==> src/rtl/ahb_sync_pkg.sv <==
// Shared types and register map for the AHB register-transfer handshake initiator.
package ahb_sync_pkg;

    typedef enum logic [1:0] {
        IDLE   = 2'd0,
        LOAD   = 2'd1,
        REQ_HI = 2'd2,
        REQ_LO = 2'd3
    } state_t;

    localparam logic [1:0] ADDR_DADR  = 2'd0;
    localparam logic [1:0] ADDR_CADR  = 2'd1;
    localparam logic [1:0] ADDR_FLAGS = 2'd2;
    localparam logic [1:0] ADDR_CTRL  = 2'd3;

    localparam int CTRL_START = 0;
    localparam int CTRL_CLEAR = 1;

endpackage

==> src/rtl/ack_sync.sv <==
// Flop chain bringing the responder's raw ack into the HCLK domain.
module ack_sync #(
    parameter int STAGES = 2
) (
    input  logic clk,
    input  logic rst,
    input  logic d,
    output logic q
);

    logic [STAGES-1:0] chain;

    always_ff @(posedge clk) begin
        if (rst) begin
            chain <= '0;
        end else begin
            chain[0] <= d;
            for (int i = 1; i < STAGES; i++) begin
                chain[i] <= chain[i-1];
            end
        end
    end

    assign q = chain[STAGES-1];

endmodule

==> src/rtl/ahb_sync_init.sv <==
// Initiator for the four-phase req/ack register transfer; stages, queues one start, launches.
//   state  | meaning
//   IDLE   | no transfer, req low
//   LOAD   | launch registers take staging (or queued) values
//   REQ_HI | req high, waiting for synchronized ack high
//   REQ_LO | req low, waiting for synchronized ack low
module ahb_sync_init
    import ahb_sync_pkg::*;
#(
    parameter int AW          = 6,
    parameter int SYNC_STAGES = 2,
    parameter int TIMEOUT     = 255,
    parameter int TO_W        = 8
) (
    input  logic          HCLK,
    input  logic          HRESET,
    input  logic          cfg_we,
    input  logic [1:0]    cfg_addr,
    input  logic [7:0]    cfg_wdata,
    input  logic          ack,
    output logic          req,
    output logic [AW-1:0] DADR,
    output logic [AW-1:0] CADR,
    output logic          DLEN,
    output logic          DBIT,
    output logic          busy,
    output logic          pending,
    output logic          done,
    output logic          timeout_err,
    output logic          overrun
);

    state_t          state, state_nxt;
    logic            ack_s;
    logic [TO_W-1:0] to_cnt;
    logic            to_hit;
    logic            wr_start, wr_clear;
    logic [AW-1:0]   stg_dadr, stg_cadr, q_dadr, q_cadr;
    logic            stg_dlen, stg_dbit, q_dlen, q_dbit;
    logic            unused_wdata;

    ack_sync #(.STAGES(SYNC_STAGES)) u_ack_sync (
        .clk (HCLK),
        .rst (HRESET),
        .d   (ack),
        .q   (ack_s)
    );

    assign wr_start     = cfg_we && (cfg_addr == ADDR_CTRL) && cfg_wdata[CTRL_START];
    assign wr_clear     = cfg_we && (cfg_addr == ADDR_CTRL) && cfg_wdata[CTRL_CLEAR];
    assign to_hit       = ((state == REQ_HI) || (state == REQ_LO)) && (to_cnt == TO_W'(TIMEOUT));
    assign busy         = (state != IDLE);
    assign unused_wdata = ^cfg_wdata;

    always_comb begin
        state_nxt = state;
        done      = 1'b0;
        unique case (state)
            IDLE:    if (wr_start) state_nxt = LOAD;
            LOAD:    state_nxt = REQ_HI;
            REQ_HI:  begin
                if (to_hit)     state_nxt = IDLE;
                else if (ack_s) state_nxt = REQ_LO;
            end
            REQ_LO:  begin
                if (to_hit) begin
                    state_nxt = IDLE;
                end else if (!ack_s) begin
                    done      = 1'b1;
                    // a start landing on the completion edge is queued, so it also chains
                    state_nxt = (pending || wr_start) ? LOAD : IDLE;
                end
            end
            default: state_nxt = IDLE;
        endcase
    end

    always_ff @(posedge HCLK) begin
        if (HRESET) begin
            state       <= IDLE;
            req         <= 1'b0;
            to_cnt      <= '0;
            DADR        <= '0;
            CADR        <= '0;
            DLEN        <= 1'b0;
            DBIT        <= 1'b0;
            pending     <= 1'b0;
            timeout_err <= 1'b0;
            overrun     <= 1'b0;
            stg_dadr    <= '0;
            stg_cadr    <= '0;
            stg_dlen    <= 1'b0;
            stg_dbit    <= 1'b0;
            q_dadr      <= '0;
            q_cadr      <= '0;
            q_dlen      <= 1'b0;
            q_dbit      <= 1'b0;
        end else begin
            state <= state_nxt;
            // registered so the launched data leads req by one full cycle
            req   <= (state == REQ_HI) && (state_nxt == REQ_HI);

            if (state_nxt != state)                      to_cnt <= '0;
            else if ((state == REQ_HI) || (state == REQ_LO)) to_cnt <= to_cnt + 1'b1;

            if (cfg_we && (cfg_addr == ADDR_DADR)) stg_dadr <= cfg_wdata[AW-1:0];
            if (cfg_we && (cfg_addr == ADDR_CADR)) stg_cadr <= cfg_wdata[AW-1:0];
            if (cfg_we && (cfg_addr == ADDR_FLAGS)) begin
                stg_dlen <= cfg_wdata[0];
                stg_dbit <= cfg_wdata[1];
            end

            if (state == LOAD) begin
                DADR <= pending ? q_dadr : stg_dadr;
                CADR <= pending ? q_cadr : stg_cadr;
                DLEN <= pending ? q_dlen : stg_dlen;
                DBIT <= pending ? q_dbit : stg_dbit;
            end

            if (wr_clear) begin
                timeout_err <= 1'b0;
                overrun     <= 1'b0;
            end

            if (to_hit) begin
                timeout_err <= 1'b1;
                pending     <= 1'b0;
            end else if ((state == LOAD) && pending) begin
                pending <= 1'b0;
                if (wr_start) overrun <= 1'b1;
            end else if (wr_start && (state != IDLE)) begin
                if (pending) begin
                    overrun <= 1'b1;
                end else begin
                    pending <= 1'b1;
                    q_dadr  <= stg_dadr;
                    q_cadr  <= stg_cadr;
                    q_dlen  <= stg_dlen;
                    q_dbit  <= stg_dbit;
                end
            end
        end
    end

endmodule

==> config.mk <==
export PLATFORM = ihp-sg13g2
export DESIGN_NAME = ahb_sync_init
export DESIGN_NICKNAME = d
export VERILOG_FILES = /design/src/rtl/ahb_sync_pkg.sv /design/src/rtl/ack_sync.sv /design/src/rtl/ahb_sync_init.sv
export SDC_FILE = /design/constraint.sdc
export NUM_CORES = 1
export LEC_CHECK = 0
export ABC_AREA = 1
export BUFFER_PORTS_ARGS = -buffer_cell sg13g2_buf_2
export CAP_MARGIN = 20
export CORE_MARGIN = 35
export CORE_UTILIZATION = 55
export DETAILED_ROUTE_END_ITERATION = 7
export GPL_TIMING_DRIVEN = 0
export PLACE_DENSITY_LB_ADDON = 0.2
export SLEW_MARGIN = 0
export SYNTH_ARGS = -nofsm -noshare
export SYNTH_HDL_FRONTEND = slang
export SYNTH_SLANG_ARGS = --single-unit
==> constraint.sdc <==
create_clock -name HCLK -period 1.6 [get_ports HCLK]
set_clock_uncertainty 0.2 [all_clocks]
set_input_delay 0.16 -clock HCLK [delete_from_list [all_inputs] [get_ports HCLK]]
set_output_delay 0.16 -clock HCLK [all_outputs]
set_load 0.01 [all_outputs]
# After elaboration in Yosys (flattened, before gate mapping)
# Cells that the tools add are included.
[word_totals] regBits=58 latch_bits=0 ram_bits=0 romBits=0 inputBits=14 n_memories=0
[classes] n_addsub=1 mul=0 n_div=0 n_lt_le_gt_ge=0 n_eq_ne=9 shifts=0 n_mux=22 bitwise=2 n_reduce_logical=19
[op_table] operator="two-way mux 1 bit" n=14
[op_table] operator="two-way mux 6 bit" n=2
[op_table] operator="== test 2 bit (second input constant)" n=5
[op_table] operator="logical AND 1 bit" n=10
[op_table] operator="two-way mux 2 bit" n=5
[op_table] operator="adder 8 x 1 -> 8 bit (second input constant)" n=1
[op_table] operator="== test 8 bit (second input constant)" n=1
[op_table] operator="one-hot mux 2 bit (4 select lines)" n=1
[op_table] operator="== test 2 x 1 -> 1 bit (second input constant)" n=2
[op_table] operator="zero test 2 bit" n=2
[op_table] operator="nonzero test 2 bit" n=2
[op_table] operator="AND reduction 3 bit" n=1
[op_table] operator="OR reduction 3 bit" n=1
[op_table] operator="logical OR 1 bit" n=2
[op_table] operator="!= test 2 bit" n=1
[op_table] operator="NOT 1 bit" n=2
[op_table] operator="OR reduction 2 bit" n=1

# Longest topological paths before layout
# Gate-level depths: netlist of the first run.
[depth] ltp_word=10 mapped_depth=11

# Cells and area by module
# Synthesis of the first run repeated with hierarchy kept, for this count alone.
[unflattened] cells_unflattened=301 hier_area_um2=5100.2
[modules_own_cells] module="ahb_sync_init" n_inst=1 cells_each=294 area_each_um2=4958.7
[modules_own_cells] module="ack_sync" n_inst=1 cells_each=7 area_each_um2=141.5

# Worst setup path before layout of the first run
# Ideal clock, no wire load.
[synth_timing] kind="register -> register" start="reg to_cnt[0]" end="reg q_cadr[4]" arrival_time_ns=0.983 required_ns=1.281 path_slack_ns=0.299 path_stages_with_launch=9 synth_period_minus_slack_ns=1.301 cell_sequence="dfrbpq_1 > nand3_1 > nor3_2 > nand3_1 > nand3_1 > buf_4 > buf_8 > nand2_1 > nor2b_1"
[synth_via] elab_chain_cells=4
[synth_lines] item="start: declaration" line_no="ahb_sync_init.sv:35" rtl="logic [TO_W-1:0] to_cnt;"
[synth_lines] item="start signal: assignment" line_no="ahb_sync_init.sv:104" rtl="else if ((state == REQ_HI) || (state == REQ_LO)) to_cnt <= to_cnt + 1'b1;"
[synth_lines] item="== test 8 bit" line_no="ahb_sync_init.sv:51" rtl="assign to_hit = ((state == REQ_HI) || (state == REQ_LO)) && (to_cnt == TO_W'(TIMEOUT));"
[synth_lines] item="logical AND 1 bit" line_no="ahb_sync_init.sv:51"
[synth_lines] item="NOT 1 bit (no line)"
[synth_lines] item="AND reduction 3 bit (no line)"
[synth_lines] item="end signal: assignment" line_no="ahb_sync_init.sv:137" rtl="q_cadr <= stg_cadr;"
[synth_lines] item="end: declaration" line_no="ahb_sync_init.sv:38" rtl="logic [AW-1:0] stg_dadr, stg_cadr, q_dadr, q_cadr;"
# No other way between the ends.
# A chain may end at the register's enable or synchronous reset.

# Worst setup path after layout of the first run
[layout_timing] start="reg to_cnt[0]" end="out done"
[layout_via] elab_chain_cells=4
[layout_lines] item="== test 8 bit" line_no="ahb_sync_init.sv:51"
[layout_lines] item="logical AND 1 bit" line_no="ahb_sync_init.sv:51"
[layout_lines] item="two-way mux 1 bit" line_no="ahb_sync_init.sv:66" rtl="if (to_hit) begin"
[layout_lines] item="two-way mux 1 bit" line_no="ahb_sync_init.sv:58" rtl="unique case (state)"
[layout_lines] item="end: declaration" line_no="ahb_sync_init.sv:28" rtl="output logic done,"
# No other way between the ends.

==> reports/metrics.csv, run 1 <==
stage;metric;value;unit
status;outcome;finished, violations left;
status;failing checks;max-fanout violations;
floorplanning;Die ar.;27590;um^2
sta;Final WS setup;0.04877;ns
clocking;CTS tree;built;
sta;fin crit period;1.551;ns
route;Metal2 wire length;5544;um
route;DRC;0;
critical_path;CP arrival;1.19;ns
critical_path;reg2reg start;to_cnt[0]$_SDFFE_PP0P_;
clocking;Root Buffer;buf_4;
hold_path;min-delay src;cfg_we;
critical_path;Setup crit end kind;primary output;
cells_and_area;# diodes;0;
floorplanning;Initial Utilization;58.33;%
global_routing;initial antenna violation count;0;
sta;setup TNS;0;ns
cells_and_area;most frequent cells in the layout;tiehi (58), inv_1 (56), dfrbpq_1 (55), o21ai_1 (44), a21oi_1 (41);
clocking;clock transition at the registers of the reported paths;0.03;ns
sta;final slew viol count;0;
route;routed wl Metal4;420;um
critical_path;crit-path max FO;5;
critical_path;crit path launch type;register;
sta;hold slack;0.01952;ns
clocking;Clock Path Buffers;2;
global_routing;vias in the first global route;2531;
floorplanning;chip width;166.1;um
route;Detail Route Antenna Nets;0;
clocking;Clk Latency, worst-skew pair;0.33;ns
cells_and_area;proportion of layout cells with a drive suffix above 1;16.24;%
cells_and_area;Net count, final;484;
yosys;Netlist cell types;24;
placed_design;area of placed instances;5884;um^2
sta;Final Hold Fails;0;
route;vias per cell;5.264;
cells_and_area;most common cell after layout, fill and taps aside;tiehi;
route;Detailed Routing Iterations Pass 1;4;
clocking;Num CTS Buffers;17;
floorplanning;# IOs;34;
hold_path;worst hold-check path type;in2reg;
sta;Fmax;644.6;MHz
critical_path;Reg2Reg Depth;10;
yosys;synth warn;1;
critical_path;reg2reg end;q_dbit$_SDFFE_PP0P_;
hold_path;Worst Hold Path EP;timeout_err$_SDFFE_PP0P_;
floorplanning;core footprint;8709;um^2
global_routing;first-pass GRT wire length;16280;um
sta;Max-Slew Margin vs Limit;91.51;%
pwr;PwrDens;498.9;nW/um^2
critical_path;WP data required;1.24;ns
cells_and_area;Area Growth Syn to Fin;32.64;%
critical_path;CP startpoint;to_cnt[0]$_SDFFE_PP0P_;
placed_design;post-place setup slack;-0.4022;ns
route;via count;2495;
global_routing;largest net degree at the start of global routing;17;
sta;Final period util;96.95;%
sta;Least-Margin Pin Slew;0.2128;ns
yosys;register bit total from synthesis;58;
global_routing;grt ovf;0;
hold_path;Worst Hold Path Cells;6;
global_routing;Tot GR Track Use;5.172;%
placed_design;port bufs;31;
critical_path;crit path kind;reg2out;
route;wire length per cell;22.10;um
sta;RSZ-0062 raised after global routing;yes;
critical_path;reg2reg setup slack;0.10;ns
route;Metal3 wire length;4509;um
pwr;Max VDD drop;0.003959;V
sta;Final setup viols;0;
clocking;CTS H-Tree Depth;4;
yosys;cells after synthesis;324;
cells_and_area;cell area after layout;6739;um^2
route;DR iter-0 viols;171;
floorplanning;tap cells;0;
placed_design;HPWL Detailed;7894;um
floorplanning;Cell Rows;24;
sta;max-fanout violation count;1;
yosys;post-synthesis cell area;5080;um^2
cells_and_area;Fill cells;376;
yosys;register area share after synthesis;55.93;%
clocking;CTS Sinks;58;
yosys;syn_area_per_cell;15.68;um^2
floorplanning;Die H;166.1;um
pwr;Power Total;3.362;mW
run;# Max-Cap Violations;0;
placed_design;RePlAce Congestion;0.4868;
route;routed wire length;10470;um
pwr;Static Leak;168.0;nW
==> worst max path at each step <==
stage	to	depth (start not counted)
6_report	done	8
5_1_grt	done	8
4_1_cts	done	8
3_5_place_dp	q_dbit$_SDFFE_PP0P_	10
3_3_place_gp	q_cadr[2]$_SDFFE_PP0P_	8
2_1_floorplan	q_cadr[4]$_SDFFE_PP0P_	8
==> Yosys cell counts (all sizes together) <==
cell	instances	area (um^2)
a21o	8	101.6
nand4	1	10.89
a22oi	2	21.70
tiehi	1	7.258
inv	53	290.3
buf	16	179.6
nor2	19	137.9
dfrbpq	58	2841
nand2	35	261.3
xnor2	3	43.55
xor2	1	14.52
o21ai	44	399.2
nor2b	29	266.7
nor3	4	43.55
nand3b	1	12.70
a21oi	41	372.0
nand3	7	63.50
and3	1	12.70
==> cell families (layout without fill, tap and decap cells) <==
family / Yosys count / in the layout / synth area share, %
simple gates: 97 / 97 / 15.93
compound gates: 95 / 95 / 17.61
buf+inv: 69 / 162 / 9.250
flops: 58 / 58 / 55.93
xor+xnor: 4 / 4 / 1.143
other cells: 1 / 58 / 0.1429
==> registers in the layout (all words and copies together) (netlist names), 2 cells and up <==
register / flops
to_cnt: 8
CADR: 6
DADR: 6
q_cadr: 6
q_dadr: 6
stg_cadr: 6
stg_dadr: 6
state: 2
u_ack_sync.chain: 2
==> timing repair <==
item,in CTS,in global routing
setup endpoints to repair,23,31
hold buffers,15,0
pin swaps,5,6
resized for setup,14,13
hold endpoints to repair,24,0
setup buffers,7,3
==> stage by stage <==
stage,instances,utilization (%)
2_1_floorplan,381,-
3_3_place_gp,412,66.31
3_5_place_dp,427,67.56
4_1_cts,472,76.38
5_1_grt,474,77.38
6_report,474,77.38
==> routing by layer <==
layer | vias up | share of wire (%) | GRT usage, %
Metal3 | 70 | 43 | 8.066
Metal1 | 1318 | - | -
Metal2 | 1107 | 53 | 12.88
Metal4 | 0 | 4.0 | 0.2820
Metal5 | - | 0 | 0
==> critical path, cell delays in order, from the launching register on <==
cell	delay [ns]
dfrbpq_2	0.19
nand3_1	0.10
nor3_2	0.16
nand2_1	0.10
nor2_2	0.08
nand2_2	0.08
inv_2	0.04
nor3_2	0.03
buf_2	0.09
==> area by class of cell <==
cell class / count / area (um^2) / share of cell area [%]
multi-input cells: 196 / 1787 / 26.52
flip-flops and latches: 58 / 2847 / 42.25
tie cells: 58 / 420.9 / 6.247
clock buffers: 17 / 391.9 / 5.816
repair buffers: 70 / 783.8 / 11.63
inverters: 53 / 293.9 / 4.362
clock inverters: 6 / 32.66 / 0.4847
plain buffers: 16 / 181.4 / 2.693
==> where the power goes <==
| part | internal, mW | total, mW | switching, mW |
|---|---|---|---|
| Clock | 0.763 | 1.19 | 0.425 |
| Combinational | 0.0683 | 0.160 | 0.0919 |
| Sequential | 2.00 | 2.01 | 0.0108 |
(Power assumes the default switching activity.)
==> inputs of run 2 (changes only) <==
Settings changed: SETUP_SLACK_MARGIN from default to 0.15.
==> run 2 against run 1 <==
Compared with the run above:
- the run still ends with max-fanout violations unresolved
- maximum frequency decreased by 1.2%
- flip-flop and latch count is the same
- worst setup slack got worse by 0.018 ns
- critical path depth rose by 6
- die area unchanged
- cell count increased by 3.0%
- sequential share of layout area down 1.7 points
- first-iteration DRC count rose by 11%
- clock power hardly changed
- count of clock-buffer cells in the layout unchanged
- final area increased by 4.1%
- critical endpoint is now state[1]$_SDFF_PP0_
- largest power group unchanged
==> reports/metrics.csv, run 2 (synthesis gave the netlist of run 1 again) <==
stage;metric;value;unit;change
status;outcome;finished, violations left;;
status;failing checks;max-fanout violations;;
hold_path;Worst Hold Path Cells;5;;-1
cells_and_area;most common cell after layout, fill and taps aside;tiehi;;
clocking;Clock Path Buffers;2;;unchanged
placed_design;area of placed instances;5884;um^2;unchanged
cells_and_area;most frequent cells in the layout;tiehi (58), dfrbpq_1 (55), inv_1 (55), o21ai_1 (44), a21oi_1 (40);;
global_routing;vias in the first global route;2599;;+2.7%
floorplanning;core footprint;8709;um^2;unchanged
run;# Max-Cap Violations;0;;unchanged
placed_design;RePlAce Congestion;0.4868;;unchanged
route;DRC;0;;unchanged
clocking;CTS tree;built;;
clocking;clock transition at the registers of the reported paths;0.03;ns;about the same
cells_and_area;largest register by flop count;to_cnt;;
cells_and_area;Final Util;80.52;%;+3.1 points
placed_design;post-place setup slack;-0.4022;ns;unchanged
route;vias per cell;5.391;;+2.4%
sta;Max-Slew Margin vs Limit;91.05;%;-0.47 points
critical_path;reg2reg end;state[1]$_SDFF_PP0_;;
route;Metal3 wire length;4746;um;+5.3%
floorplanning;# IOs;34;;unchanged
global_routing;Tot GR Track Use;5.443;%;+0.27 points
sta;Final Hold Fails;0;;unchanged
global_routing;largest net degree at the start of global routing;17;;unchanged
pwr;PwrDens;479.9;nW/um^2;-3.8%
cells_and_area;fin cells;488;;+3.0%
clocking;Clk Latency, worst-skew pair;0.33;ns;about the same
global_routing;GRT Metal4 Usage;0.1097;%;-0.17 points
critical_path;reg2reg start;to_cnt[2]$_SDFFE_PP0P_;;
clocking;CTS H-Tree Depth;4;;unchanged
floorplanning;Initial Utilization;58.33;%;unchanged
cells_and_area;cell area after layout;7013;um^2;+4.1%
sta;fin crit period;1.570;ns;+0.01840 ns
floorplanning;Die ar.;27590;um^2;unchanged
sta;Final setup viols;0;;unchanged
hold_path;worst hold-check path type;in2reg;;
route;Metal2 wire length;5773;um;+4.1%
global_routing;grt ovf;0;;unchanged
cells_and_area;Area Growth Syn to Fin;38.04;%;
sta;Final WS setup;0.03037;ns;-0.01840 ns
critical_path;crit path kind;reg2reg;;
critical_path;Setup crit end kind;register;;
sta;max-fanout violation count;1;;unchanged
critical_path;Reg2Reg Depth;14;;+4
route;routed wl Metal4;625;um;+49%
route;via count;2631;;+5.5%
critical_path;WP data required;1.60;ns;+0.36 ns
global_routing;first-pass GRT wire length;17120;um;+5.2%
global_routing;gr busiest metal;Metal2;;
placed_design;port bufs;31;;unchanged
critical_path;crit-path max FO;4;;-1
cells_and_area;proportion of layout cells with a drive suffix above 1;18.85;%;+2.6 points
pwr;Static Leak;160.8;nW;-4.2%
pwr;Power Total;3.366;mW;+0.12%
global_routing;routing usage on Metal2;13.85;%;+0.97 points
route;wire length per cell;22.85;um;+3.4%
placed_design;HPWL Detailed;7894;um;unchanged
clocking;CTS Sinks;58;;unchanged
hold_path;Worst Hold Path EP;timeout_err$_SDFFE_PP0P_;;
clocking;Root Buffer;buf_4;;
sta;RSZ-0062 raised after global routing;yes;;
clocking;Num CTS Buffers;17;;unchanged
critical_path;CP arrival;1.57;ns;+0.38 ns
global_routing;GRT Metal3 Usage;8.399;%;+0.33 points
hold_path;min-delay src;cfg_addr[0];;
floorplanning;tap cells;0;;unchanged
global_routing;initial antenna violation count;0;;unchanged
sta;final slew viol count;0;;unchanged
sta;Least-Margin Pin Slew;0.2245;ns;+0.01173 ns
sta;Final period util;98.10;%;+1.1 points
cells_and_area;Net count, final;498;;+2.9%
floorplanning;chip width;166.1;um;unchanged
placed_design;dpl cells;427;;unchanged
route;Detail Route Antenna Nets;0;;unchanged
critical_path;reg2reg setup slack;0.03;ns;-0.07 ns
floorplanning;Die H;166.1;um;unchanged
route;Detailed Routing Iterations Pass 1;4;;unchanged
pwr;Max VDD drop;0.004361;V;+10%
critical_path;crit path launch type;register;;
sta;Fmax;637.1;MHz;-1.2%
cells_and_area;max reg flops;8;;unchanged
route;DR iter-0 viols;190;;+11%
route;routed wire length;11150;um;+6.5%
cells_and_area;# diodes;0;;unchanged
floorplanning;Cell Rows;24;;unchanged
run 2: cell type report:
cell class / instances / area [um^2]
clock buffer: 17 / 391.9
multi-input combinational: 196 / 1818
timing repair buffer: 84 / 979.8
tie: 58 / 420.9
clock inverter: 6 / 32.66
sequential: 58 / 2847
inverter: 53 / 295.7
fill: 339 / 1696
buffer: 16 / 226.8
run 2: timing repair:
action | 4_1_cts | 5_1_grt
gates resized for setup | 31 | 17
pin swaps | 7 | 9
hold buffers | 15 | 0
setup buffers | 22 | 1
hold endpoints to repair | 24 | 0
endpoints found under the setup margin | 35 | 39
run 2: worst max path at each step:
| stage | start | endpoint | slack [ns] |
|---|---|---|---|
| 2_1_floorplan | to_cnt[0]$_SDFFE_PP0P_ | q_cadr[4]$_SDFFE_PP0P_ | 0.30 |
| 3_3_place_gp | to_cnt[0]$_SDFFE_PP0P_ | q_cadr[2]$_SDFFE_PP0P_ | 0.09 |
| 3_5_place_dp | to_cnt[0]$_SDFFE_PP0P_ | q_dbit$_SDFFE_PP0P_ | -0.40 |
| 4_1_cts | to_cnt[1]$_SDFFE_PP0P_ | done | 0.06 |
| 5_1_grt | to_cnt[2]$_SDFFE_PP0P_ | state[1]$_SDFF_PP0_ | -0.08 |
| 6_report | to_cnt[2]$_SDFFE_PP0P_ | state[1]$_SDFF_PP0_ | 0.03 |
run 2: report_power, final:
group	switching, mW	internal, mW
logic	0.0949	0.0700
registers	0.0109	2.00
clock network	0.425	0.762
total	0.531	2.83
run 2: critical path, stage by stage (launching register included):
cell and delay (ns):
dfrbpq_2 0.19, nand3_1 0.10, nor3_2 0.14, nand2_1 0.10, nor2_2 0.08, nand2_2 0.08
buf_1 0.08, buf_1 0.06, buf_1 0.06, buf_1 0.06, buf_1 0.06, buf_1 0.06
buf_2 0.08, nand2_2 0.04, a21oi_2 0.06
run 2: metrics by stage:
step                setup TNS, ns  hold WS [ns]
CTS                             0       0.01352
finish                          0       0.02176
global placement                0       0.05096
floorplan                       0       0.01272
detailed placement         -5.028       0.05409
global route              -0.5411       0.05211
run 2: layer usage:
metal | vias up | part of all wire, %
Metal1 | 1351 | -
Metal2 | 1179 | 52
Metal3 | 99 | 43
Metal4 | 2 | 5.6
Metal5 | - | 0.054
==> inputs of run 3 (changes only) <==
Settings changed: ABC_AREA 1 to default.
==> run 3 against run 2 <==
Compared with the run above:
- register-to-register slack better by 0.20 ns
- count of clock-buffer cells in the layout unchanged
- hold slack worse by 0.014 ns
- clock power about the same
- the flow still finishes with violations (max-fanout violations)
- critical path type unchanged
- critical path depth decreased by 7
- utilization is 6.3 points lower
==> reports/metrics.csv, run 3 <==
stage;metric;value;unit;change
run;# Max-Cap Violations;0;;unchanged
clocking;Clock Path Buffers;2;;unchanged
clocking;CTS tree;built;;
floorplanning;Die ar.;28020;um^2;+1.5%
pwr;Static Leak;190.6;nW;+19%
pwr;Clk pwr share;35.3;%;about the same
cells_and_area;largest register by flop count;to_cnt;;
yosys;area fraction of the dominant cell type after synthesis;54.47;%;-1.5 points
critical_path;crit-path max FO;8;;+4
pwr;Max VDD drop;0.005224;V;+20%
clocking;Num CTS Buffers;17;;unchanged
clocking;Root Buffer;buf_4;;
cells_and_area;Net count, final;431;;-13%
yosys;Area contributors post-synth;dfrbpq_1 (54%), mux2_1 (13%), nor2b_1 (8.0%), nor2_1 (4.9%), nor3_1 (3.3%);;
critical_path;crit path launch type;register;;
sta;Max-Slew Margin vs Limit;87.41;%;-3.6 points
yosys;register area share after synthesis;54.47;%;-1.5 points
clocking;clock transition at the registers of the reported paths;0.03;ns;about the same
sta;Fmax;728.1;MHz;+14%
critical_path;slowest library cell on the worst path;dfrbpq_1;;
placed_design;HPWL Detailed;7104;um;-10%
yosys;Synth top cells by count;dfrbpq_1 (58), nor2b_1 (46), mux2_1 (38);;
cells_and_area;most frequent cells in the layout;tiehi (58), dfrbpq_1 (56), nor2b_1 (45), mux2_1 (38), buf_2 (35);;
hold_path;worst hold-check path type;in2reg;;
pwr;internal power;2.830;mW;-0.16%
sta;fin crit period;1.373;ns;-0.1961 ns
route;vias per cell;5.173;;-4.0%
route;Detailed Routing Iterations Pass 1;4;;unchanged
route;wire length per cell;22.89;um;+0.18%
global_routing;Tot GR Track Use;4.737;%;-0.71 points
critical_path;CP Cell Sequence;buf_4 > buf_2 > nor3_2 > nor2b_2 > buf_8 > buf_8 > mux2_1;;
floorplanning;Die H;167.4;um;+0.77%
route;DR iter-0 viols;134;;-29%
yosys;register bit total from synthesis;58;;unchanged
floorplanning;tap cells;0;;unchanged
critical_path;Setup crit end kind;register;;
yosys;top_reg_cell synth;dfrbpq_1;;
cells_and_area;Final Util;74.22;%;-6.3 points
sta;Least-Margin Pin Slew;0.3158;ns;+0.09125 ns
yosys;syn_area_per_cell;19.04;um^2;+21%
clocking;Clk Latency, worst-skew pair;0.33;ns;about the same
placed_design;port bufs;31;;unchanged
global_routing;initial antenna violation count;0;;unchanged
yosys;Netlist cell types;28;;+17%
cells_and_area;most common cell after layout, fill and taps aside;tiehi;;
cells_and_area;# diodes;0;;unchanged
route;routed wire length;9638;um;-14%
sta;RSZ-0062 raised after global routing;yes;;
route;via count;2178;;-17%
global_routing;largest net degree at the start of global routing;17;;unchanged
sta;Final WS setup;0.2265;ns;+0.1961 ns
route;DRC;0;;unchanged
critical_path;cell with the most instances on the worst path;buf_8;;
yosys;cells after synthesis;274;;-15%
global_routing;vias in the first global route;2241;;-14%
yosys;synth warn;1;;unchanged
sta;Final setup viols;0;;unchanged
critical_path;crit path kind;reg2reg;;
critical_path;crit-path max cell delay;0.18;ns;about the same
sta;max-fanout violation count;1;;unchanged
global_routing;first-pass GRT wire length;14870;um;-13%
pwr;switching share of power;14.92;%;-0.85 points
critical_path;WP data required;1.61;ns;about the same
pwr;combinational share of power;4.5;%;-0.4 points
cells_and_area;max reg flops;8;;unchanged
global_routing;grt ovf;0;;unchanged
status;failing checks;max-fanout violations;;
sta;hold slack;0.007734;ns;-0.01403 ns
sta;setup TNS;0;ns;unchanged
critical_path;CP arrival;1.38;ns;-0.19 ns
floorplanning;chip width;167.4;um;+0.77%
clocking;CTS Sinks;58;;unchanged
placed_design;post-place setup slack;-0.2436;ns;+0.1587 ns
cells_and_area;proportion of layout cells with a drive suffix above 1;18.29;%;-0.56 points
sta;Final Hold Fails;0;;unchanged
status;outcome;finished, violations left;;
yosys;dominant cell by count in the synthesized netlist;dfrbpq_1;;
route;Detail Route Antenna Nets;0;;unchanged
pwr;PwrDens;489.2;nW/um^2;+1.9%
pwr;NetSw;0.4963;mW;-6.5%
clocking;CTS H-Tree Depth;4;;unchanged
pwr;Power Total;3.327;mW;-1.1%
yosys;post-synthesis cell area;5216;um^2;+2.7%
yosys;post-synth top area cell;dfrbpq_1;;
floorplanning;Cell Rows;25;;+4.2%
placed_design;RePlAce Congestion;0.5059;;+3.9%
cells_and_area;Area Growth Syn to Fin;30.37;%;
pwr;Flop pwr share;60.2;%;+0.4 points
floorplanning;# IOs;34;;unchanged
floorplanning;Initial Utilization;56.93;%;-1.4 points
sta;Final period util;85.84;%;-12 points
floorplanning;core footprint;9163;um^2;+5.2%
sta;final slew viol count;0;;unchanged
-- run 3: cell count changes after synthesis, sizes merged, moves of 8 or more --
| cell | delta |
|---|---|
| mux2 | +42 |
| a21o | -8 |
| a21oi | -36 |
| nor2b | +18 |
| inv | -47 |
| nand2 | -30 |
| nor3 | +19 |
| and2 | +11 |
| nor2 | +16 |
| o21ai | -41 |
-- run 3: worst paths after layout --
check / from / to / slack, ns / depth (start not counted)
setup / recovery: pending$_SDFFE_PP0P_ / q_dadr[3]$_SDFFE_PP0P_ / 0.23 / 7
setup reg to reg: pending$_SDFFE_PP0P_ / q_dadr[3]$_SDFFE_PP0P_ / 0.23 / 7
hold / removal: cfg_wdata[0] / overrun$_SDFF_PP0_ / 0.008 / 5
hold reg to reg: u_ack_sync.chain[0]$_SDFF_PP0_ / u_ack_sync.chain[1]$_SDFF_PP0_ / 0.06 / 1
-- run 3: metal layers --
metal,vias to the layer above,global-route usage [%],routed length (um)
Metal1,1194,-,-
Metal2,943,12.15,5288
Metal3,41,7.288,4129
Metal4,0,0,220
Metal5,-,0,0
-- run 3: worst max-delay path: cells and delay by family, from the launching register on --
family	cells	cell delay, ns
buffers and inverters	4	0.41
and+or+nand+nor	2	0.30
DFF	1	0.18
muxes	1	0.16
-- run 3: cell type report --
class                      count  area (um^2)
buffer                        15        163.3
clock buffer                  17        391.9
clock inverter                 6        32.66
fill                         409         2362
inverter                       6        32.66
multi-input combinational    194         2195
sequential                    58         2845
tie                           58        420.9
timing repair buffer          67        718.5
-- run 3: power by group through the flow --
stage,Combinational (mW),Clock [mW],Sequential [mW]
floorplan,0.0848,0,2.02
detailed placement,0.129,0,2.02
global placement,0.122,0,2.02
finish,0.151,1.17,2.00
CTS,0.147,1.19,2.00
global route,0.165,1.26,2.00
-- run 3: per-stage QoR --
stage               area [um^2]  instances
floorplan                  5630        331
global placement           5911        362
detailed placement         6013        376
CTS                        6733        416
global route               6800        421
finish                     6800        421
-- run 3: cells by family (layout without fill, tap and decap cells) --
logic type | Yosys count | after routing | synth area share [%]
simple gates | 135 | 135 | 23.03
flops | 58 | 58 | 54.47
mux | 42 | 42 | 14.75
buf+inv | 21 | 111 | 3.722
compound gates | 9 | 9 | 1.670
xor+xnor | 8 | 8 | 2.226
other cells | 1 | 58 | 0.1391
-- run 3: timing repair --
action / in CTS / in global routing
pin swaps: 1 / 4
hold buffers: 14 / 0
setup buffers: 3 / 6
endpoints found under the setup margin: 24 / 20
hold endpoints to repair: 24 / 0
gates resized for setup: 12 / 9
